--- config.mk ---
export PLATFORM = asap7
export DESIGN_NAME = dma_pcie_mdma_byp_in_arb
export DESIGN_NICKNAME = d
export VERILOG_FILES = /design/src/rtl/dma_pcie_mdma_byp_in_arb.sv
export SDC_FILE = /design/constraint.sdc
export NUM_CORES = 1
export LEC_CHECK = 0
export BUFFER_PORTS_ARGS = -buffer_cell BUFx2_ASAP7_75t_R
export CORE_AREA = 1 1 46.5 46.7
export CORNER = BC
export CTS_CLUSTER_DIAMETER = 5
export DETAILED_ROUTE_END_ITERATION = 12
export DIE_AREA = 0 0 47.5 47.7
export PLACE_DENSITY = 0.35
export RECOVER_POWER = 50
export SYNTH_ARGS = -nofsm -noshare
export SYNTH_HDL_FRONTEND = slang
export SYNTH_SLANG_ARGS = --single-unit
--- constraint.sdc ---
# times in ps, capacitances in fF
create_clock -name clk -period 340 [get_ports clk]
set_clock_uncertainty 10 [all_clocks]
set_input_delay 68 -clock clk [delete_from_list [all_inputs] [get_ports clk]]
set_output_delay 68 -clock clk [all_outputs]
set_load 1 [all_outputs]
--- src/rtl/dma_pcie_mdma_byp_in_arb.sv ---
// Round-robin arbiter that shares one MDMA descriptor bypass-in port among
// N_REQ descriptor sources, with a single registered output stage.
module dma_pcie_mdma_byp_in_arb #(
  parameter int unsigned N_REQ  = 4,
  parameter int unsigned DSC_W  = 256,
  parameter int unsigned CIDX_W = 16,
  parameter int unsigned SRC_W  = $clog2(N_REQ)
) (
  input  logic                      clk,
  input  logic                      rst_n,
  input  logic [N_REQ-1:0]          req_en,
  input  logic [N_REQ*DSC_W-1:0]    req_dsc,
  input  logic [N_REQ*CIDX_W-1:0]   req_cidx,
  input  logic [N_REQ-1:0]          req_vld,
  output logic [N_REQ-1:0]          req_rdy,
  output logic [DSC_W-1:0]          out_dsc,
  output logic [CIDX_W-1:0]         out_cidx,
  output logic [SRC_W-1:0]          out_src,
  output logic                      out_vld,
  input  logic                      out_rdy,
  output logic [31:0]               dsc_cnt
);

  logic [N_REQ-1:0]  elig;
  logic              load;
  logic              found;
  logic              grant;
  logic [SRC_W-1:0]  win;
  logic [SRC_W-1:0]  cand;
  logic [SRC_W:0]    sum;
  logic [SRC_W-1:0]  ptr_nxt;

  logic [DSC_W-1:0]  dsc_arr  [N_REQ];
  logic [CIDX_W-1:0] cidx_arr [N_REQ];

  logic              vld_q;
  logic [DSC_W-1:0]  dsc_q;
  logic [CIDX_W-1:0] cidx_q;
  logic [SRC_W-1:0]  src_q;
  logic [SRC_W-1:0]  ptr_q;
  logic [31:0]       cnt_q;

  for (genvar g = 0; g < N_REQ; g++) begin : g_unpack
    assign dsc_arr[g]  = req_dsc[g*DSC_W +: DSC_W];
    assign cidx_arr[g] = req_cidx[g*CIDX_W +: CIDX_W];
  end

  assign elig = req_vld & req_en;
  assign load = !vld_q | out_rdy;

  // Search offsets 0..N_REQ-1 from ptr; the sum is one bit wider than the
  // index so the modulo reduction is exact for non-power-of-2 N_REQ.
  always_comb begin
    found = 1'b0;
    win   = '0;
    sum   = '0;
    cand  = '0;
    for (int unsigned k = 0; k < N_REQ; k++) begin
      sum = {1'b0, ptr_q} + (SRC_W+1)'(k);
      if (sum >= (SRC_W+1)'(N_REQ)) begin
        sum = sum - (SRC_W+1)'(N_REQ);
      end
      cand = sum[SRC_W-1:0];
      if (!found && elig[cand]) begin
        found = 1'b1;
        win   = cand;
      end
    end
  end

  assign grant   = rst_n & load & found;
  assign ptr_nxt = (win == SRC_W'(N_REQ-1)) ? '0 : win + 1'b1;

  always_comb begin
    req_rdy = '0;
    if (grant) begin
      req_rdy[win] = 1'b1;
    end
  end

  always_ff @(posedge clk) begin
    if (!rst_n) begin
      vld_q  <= 1'b0;
      dsc_q  <= '0;
      cidx_q <= '0;
      src_q  <= '0;
      ptr_q  <= '0;
      cnt_q  <= '0;
    end else begin
      if (vld_q && out_rdy) begin
        cnt_q <= cnt_q + 32'd1;
      end
      if (load) begin
        if (grant) begin
          vld_q  <= 1'b1;
          dsc_q  <= dsc_arr[win];
          cidx_q <= cidx_arr[win];
          src_q  <= win;
          ptr_q  <= ptr_nxt;
        end else begin
          vld_q  <= 1'b0;
        end
      end
    end
  end

  assign out_vld  = vld_q;
  assign out_dsc  = dsc_q;
  assign out_cidx = cidx_q;
  assign out_src  = src_q;
  assign dsc_cnt  = cnt_q;

endmodule
==> impl_metrics.csv, run 1 <==
group,metric,value,unit
sta,setup_violations,0,
pwr,p_leak,355,nW
floorplan,die_h,47.7,microns
clocking,root_buffer,"BUFx16f",
clocking,clk_pin_slew,8,ps
clocking,cts_tree,"done",
synth,async_flop_share,0,%
worst_setup_path,max_stage_delay,39,ps
sta,period_needed,337,ps
pwr,clkPwrFrac,59.9,%
synth,synth_cell_type_count,28,
synth,seq_area_frac_synth,28.6,%
run,maxCapViolCount,0,
synth,synth_top_area_share,28.6,%
worst_setup_path,path_cells,"BUFx3, NAND3x1, OA211x2, OAI21x1, BUFx6f, BUFx12f, AND3x1, BUFx3",
clocking,cts_buffers,98,
final_layout,fillers,9870,
floorplan,coreArea,2060,sq um
final_layout,multi_input_area,191,sq um
hold_path,hold_class,"input pin to flip-flop",
place,dp_slack,7.63,ps
synth,syn-num-nets,3849,
synth,yosys_warnings,1,
pwr,seq_power_share,17.1,%
global_routing,grtUsageTotal,10.7,%
global_routing,grt_max_degree,77,
sta,maxSlewHeadroom,24.9,%
final_layout,syn2layout_area_growth,61.5,%
floorplan,die_area,2270,sq um
drt,first_pass_iters,4,
final_layout,antenna_cells,0,
pwr,peakVddDrop,6.53,mV
pwr,total_power,9.80,mW
sta,rsz0062_at_grt,"true",
drt,vias,35900,
final_layout,fin_cells,4974,
worst_setup_path,slowest_stage,"DFFHQNx1",
pwr,power_switching,2.24,mW
place,placed_area,427,sq um
synth,synth_area_per_cell,0.115,sq um
floorplan,initial_core_util,15.3,%
clocking,clk_latency,83,ps
place,place_congestion,0.606,
final_layout,drive_above_1_share,71.1,%
final_layout,fin_area,509,sq um
final_layout,regArea,90.1,sq um
drt,via_per_inst,7.22,
synth,yosysMostFrequentCell,"AND2x2",
global_routing,grt_pass1_vias,33200,
worst_setup_path,crit_top_cell,"BUFx3",
floorplan,io-pin-count,1410,
pwr,swShare,22.9,%
synth,ys_seq_elements,309,
synth,synth.area.top_cells,"DFFHQNx1, AND2x2, AO21x1",
pwr,power_density,19300,nW/um^2
clocking,cts_sinks,309,
sta,slew_viol_final,0,
pwr,pwr-share-comb,22.9,%
synth,synth_top_cell_by_area,"DFFHQNx1",
drt,routed_wl,21100,microns
final_layout,nets,5576,
sta,setup_ws,2.76,ps
place,dp_cells,4465,
worst_setup_path,required,262,ps
status,status,"finished clean",
synth,synth_area,315,sq um
pwr,intPower,7.56,mW
worst_setup_path,cp_max_fo,4,
global_routing,grt_overflow,0,
sta,fmax,2970,MHz
drt,wl_per_cell,4.24,microns
place,place_hpwl,17300,microns
place,io_buffers,1409,
sta,max_slew.worst_pin.slew,240,ps
worst_setup_path,worst-setup-path-type,"flip-flop to output pin",
clocking,clockBufferDepth,3,
drt,drt-initial-drc-count,623,
global_routing,grt_pass1_wl,27200,microns
synth,synthFlopType,"DFFHQNx1",
sta,fin_crit_sh,99.2,%
synth,synthTopCellsByCount,"AND2x2, AO21x1, INVx1, DFFHQNx1, OA21x2",
worst_setup_path,critPathCaptureType,"output pin",
worst_setup_path,start_kind,"flip-flop",
sta,hold_viol,0,
drt,drc,0,
floorplan,die_w,47.5,microns
floorplan,num_rows,168,
synth,netlist_instances,2750,
worst_setup_path,crit_arrival,259,ps
drt,drtAntennaViolNets,0,
clocking,cts_htree_levels,3,
==> placed cells by master, fill, tap and decap left out, types with 70 or more instances in the layout <==
master / instances
BUFx2: 1737
AND2x2: 636
AO21x1: 334
INVx1: 310
DFFHQNx1: 309
OA21x2: 266
BUFx3: 104
BUFx24: 95
AND3x1: 90
OA222x2: 86
AO221x1: 83
OA211x2: 78
AND4x1: 70
==> what timing repair did <==
action	in CTS	in global routing
pin swaps	5	3
resized for setup	18	4
gates cloned	2	1
hold buffers	315	0
hold endpoints to repair	149	0
setup buffers	11	7
setup endpoints to repair	4	44
==> cell type report <==
type                            instances  share of cell area [%]
Sequential cell                       309                    17.7
Multi-Input combinational cell       1855                    37.5
Clock buffer                          162                    10.5
Timing Repair Buffer                 1902                    28.7
Inverter                              311                    2.68
Clock inverter                         14                   0.565
Tap cell                              421                    2.41
==> worst max-delay path, delay by kind of cell, from the launching register on <==
| family | cells | cell delay [ps] |
|---|---|---|
| compound gates | 2 | 46 |
| buf+inv | 4 | 64 |
| flops | 1 | 39 |
| simple gates | 2 | 23 |
==> worst paths after layout <==
kind / from / to / slack, ps / cells past startpoint
min reg2reg: dsc_cnt[3] / dsc_cnt[4] / 37 / 2
max: ptr_q[0] / req_rdy[2] / 3 / 8
max reg2reg: ptr_q[0] / out_dsc[14] / 10 / 12
min: req_dsc[791] / out_dsc[23] / 10 / 3
==> metrics by stage <==
| stage | setup TNS (ps) | hold WS, ps | util, % |
|---|---|---|---|
| floorplan | 0 | 36.0 | - |
| global placement | 0 | 36.6 | 20.7 |
| detailed placement | 0 | 37.1 | 20.7 |
| CTS | -73.4 | 0.0149 | 24.6 |
| global route | -66.7 | 2.70 | 24.7 |
| finish | 0 | 10.5 | 24.7 |
==> cells by family after synthesis <==
| kind of cell | count (synthesis) | share of synthesized area, % |
|---|---|---|
| XOR/XNOR | 16 | 0.815 |
| AO/OA/AOI/OAI | 959 | 34.6 |
| AND/OR/NAND/NOR | 880 | 25.0 |
| flip-flops | 309 | 28.6 |
| buffers and inverters | 586 | 11.0 |
==> layer usage <==
metal  part of all wire (%)  vias up  routed length (microns)  GRT usage (%)
M1                        -    13100                        -              -
M2                       36    19000                     7530           21.3
M3                       41     2809                     8700           19.0
M4                       14      954                     2910           7.10
M5                      9.0       24                     1900           5.53
M6                     0.24        8                       50          0.223
M7                    0.033        -                        7              0
==> power groups by stage <==
stage / combinational (mW) / sequential (mW) / clock [mW]
6_report: 2.25 / 1.68 / 5.87
5_1_grt: 2.36 / 1.68 / 6.03
4_1_cts: 2.27 / 1.68 / 5.92
3_5_place_dp: 2.10 / 1.71 / 0
3_3_place_gp: 2.10 / 1.71 / 0
2_1_floorplan: 1.29 / 1.71 / 0
==> sequential cells by signal (all words and copies together), names as in the netlist <==
register,cells
dsc_cnt,32
out_vld,1
ptr_q,2
out_cidx,16
out_dsc,256
out_src,2
(Power assumes the default switching activity.)
==> run 2: changes to the inputs <==
CORE_AREA = 1 1 47.4 47.6   (was 1 1 46.5 46.7)
DIE_AREA = 0 0 48.4 48.6   (was 0 0 47.5 47.7)
PLACE_DENSITY = 0.34   (was 0.35)
TNS_END_PERCENT = 30   (was not set)
clock period = 430 ps   (was 340 ps; I/O delays follow)
==> run 2 against run 1 <==
Non-clock buffer count is 382 lower. Clock power fell by 21%. Power decreased by 22%.
==> impl_metrics.csv, run 2 (synthesized netlist as in run 1, its figures left out) <==
group,metric,value,unit
status,status,"finished clean",
drt,top_signal_layer_used,"M6",
final_layout,final_common_cell,"BUFx2",
sta,setup_tns,0,ps
worst_setup_path,worst-setup-path-type,"flip-flop to output pin",
clocking,cts_sinks,309,
sta,hold_viol,0,
sta,slew_viol_final,0,
drt,vias,34300,
floorplan,die_area,2350,sq um
pwr,power_density,15900,nW/um^2
floorplan,io-pin-count,1410,
worst_setup_path,required,334,ps
clocking,cts_setup_buffers,0,
clocking,clk_pin_slew,8,ps
clocking,cts_buffers,99,
clocking,clockBufferDepth,3,
sta,setup_violations,0,
final_layout,syn2layout_area_growth,51.8,%
hold_path,worstHoldStart,"req_dsc[251]",
drt,routed_wl,21100,microns
final_layout,fin_util,22.2,%
worst_setup_path,worstReg2RegStart,"ptr_q[1]",
sta,maxSlewHeadroom,7.59,%
place,dp_slack,49.6,ps
sta,period_needed,389,ps
sta,max_slew.worst_pin.slew,296,ps
floorplan,initial_core_util,14.6,%
hold_path,hold_class,"input pin to flip-flop",
floorplan,die_w,48.4,microns
worst_setup_path,cp-startpoint,"ptr_q[1]",
sta,setup_ws,41.4,ps
clocking,clk_latency,83,ps
drt,m3_length,8480,microns
final_layout,nets,5195,
pwr,p_leak,333,nW
place,place_hpwl,17400,microns
sta,fmax,2570,MHz
run,maxCapViolCount,0,
drt,via_per_inst,7.44,
global_routing,grt_overflow,0,
drt,first_pass_iters,5,
clocking,cts_htree_levels,3,
clocking,cts_resized,0,
floorplan,die_h,48.6,microns
floorplan,num_rows,172,
drt,m4_length,3180,microns
place,io_buffers,1409,
drt,wl_per_cell,4.58,microns
drt,drt-initial-drc-count,651,
worst_setup_path,start_kind,"flip-flop",
global_routing,grt_pass1_wl,26800,microns
worst_setup_path,critPathCaptureType,"output pin",
place,place_congestion,0.599,
drt,m2_length,7570,microns
final_layout,fin_area,478,sq um
place,placed_area,421,sq um
worst_setup_path,max_stage_delay,42,ps
global_routing,grt_pass1_vias,31100,
worst_setup_path,slowest_stage,"DFFHQNx1",
pwr,peakVddDrop,6.58,mV
worst_setup_path,path_cells,"INVx1, OA211x2, OA21x2, BUFx6f, AND2x2, BUFx2",
final_layout,antenna_cells,0,
worst_setup_path,crit_arrival,293,ps
final_layout,final_cell_mix,"BUFx2, AND2x2, AO21x1",
final_layout,drive_above_1_share,68.4,%
global_routing,grtUsageTotal,10.3,%
drt,drtAntennaViolNets,0,
sta,rsz0062_at_grt,"false",
final_layout,largest_reg_flops,256,
clocking,root_buffer,"BUFx16f",
floorplan,coreArea,2150,sq um
sta,fin_crit_sh,90.4,%
worst_setup_path,cp_max_fo,13,
global_routing,grt_max_degree,93,
clocking,cts_tree,"done",
drt,drc,0,
[run 2: cell types whose count changed in the layout (fill, tap and decap cells not counted), sizes merged]
cell  delta
BUF    -380
INV      +6
[run 2: per-stage QoR]
stage / hold WS [ps] / std cells / total power [mW]
2_1_floorplan: 36.0 / 2750 / 2.37
3_3_place_gp: 36.6 / 4422 / 2.98
3_5_place_dp: 37.3 / 4422 / 2.97
4_1_cts: 0.263 / 4609 / 7.66
5_1_grt: 12.0 / 4610 / 7.80
6_report: 19.9 / 4610 / 7.59
[run 2: worst paths after layout]
check	end	slack [ps]	cells after the start
hold reg to reg	dsc_cnt[16]	31	2
setup reg to reg	out_dsc[174]	96	7
setup / recovery	req_rdy[1]	41	6
hold / removal	out_dsc[251]	20	3
[run 2: final cells by class]
class / instances / area (sq um)
inverters: 311 / 13.6
well taps: 431 / 12.6
flip-flops and latches: 309 / 90.1
clock buffers: 164 / 53.3
clock inverters: 20 / 3.24
repair buffers: 1520 / 115
fillers: 9813 / 1670
multi-input cells: 1855 / 190
[run 2: power by group]
part,leakage [nW],switching (mW),internal [mW]
clock network,56.0,0.957,3.70
registers,49.8,0.0364,1.29
logic,227,0.749,0.861
total,333,1.74,5.85
[run 2: worst max-delay path, delay by kind of cell, from the launching register on]
family | cells | cell delay [ps]
AO/OA/AOI/OAI | 2 | 79
buffers and inverters | 3 | 59
flip-flops | 1 | 42
AND/OR/NAND/NOR | 1 | 22
[run 2: repair_timing]
| item | in CTS | in global routing |
|---|---|---|
| hold endpoints to repair | 3 | 0 |
| endpoints found under the setup margin | 0 | 0 |
| hold buffers | 3 | 0 |
[run 2: per-layer routing]
layer	track usage, %	vias to the layer above
M7	0	-
M6	0	0
M5	5.42	6
M4	7.59	916
M3	17.7	2698
M2	20.5	18300
M1	-	12400
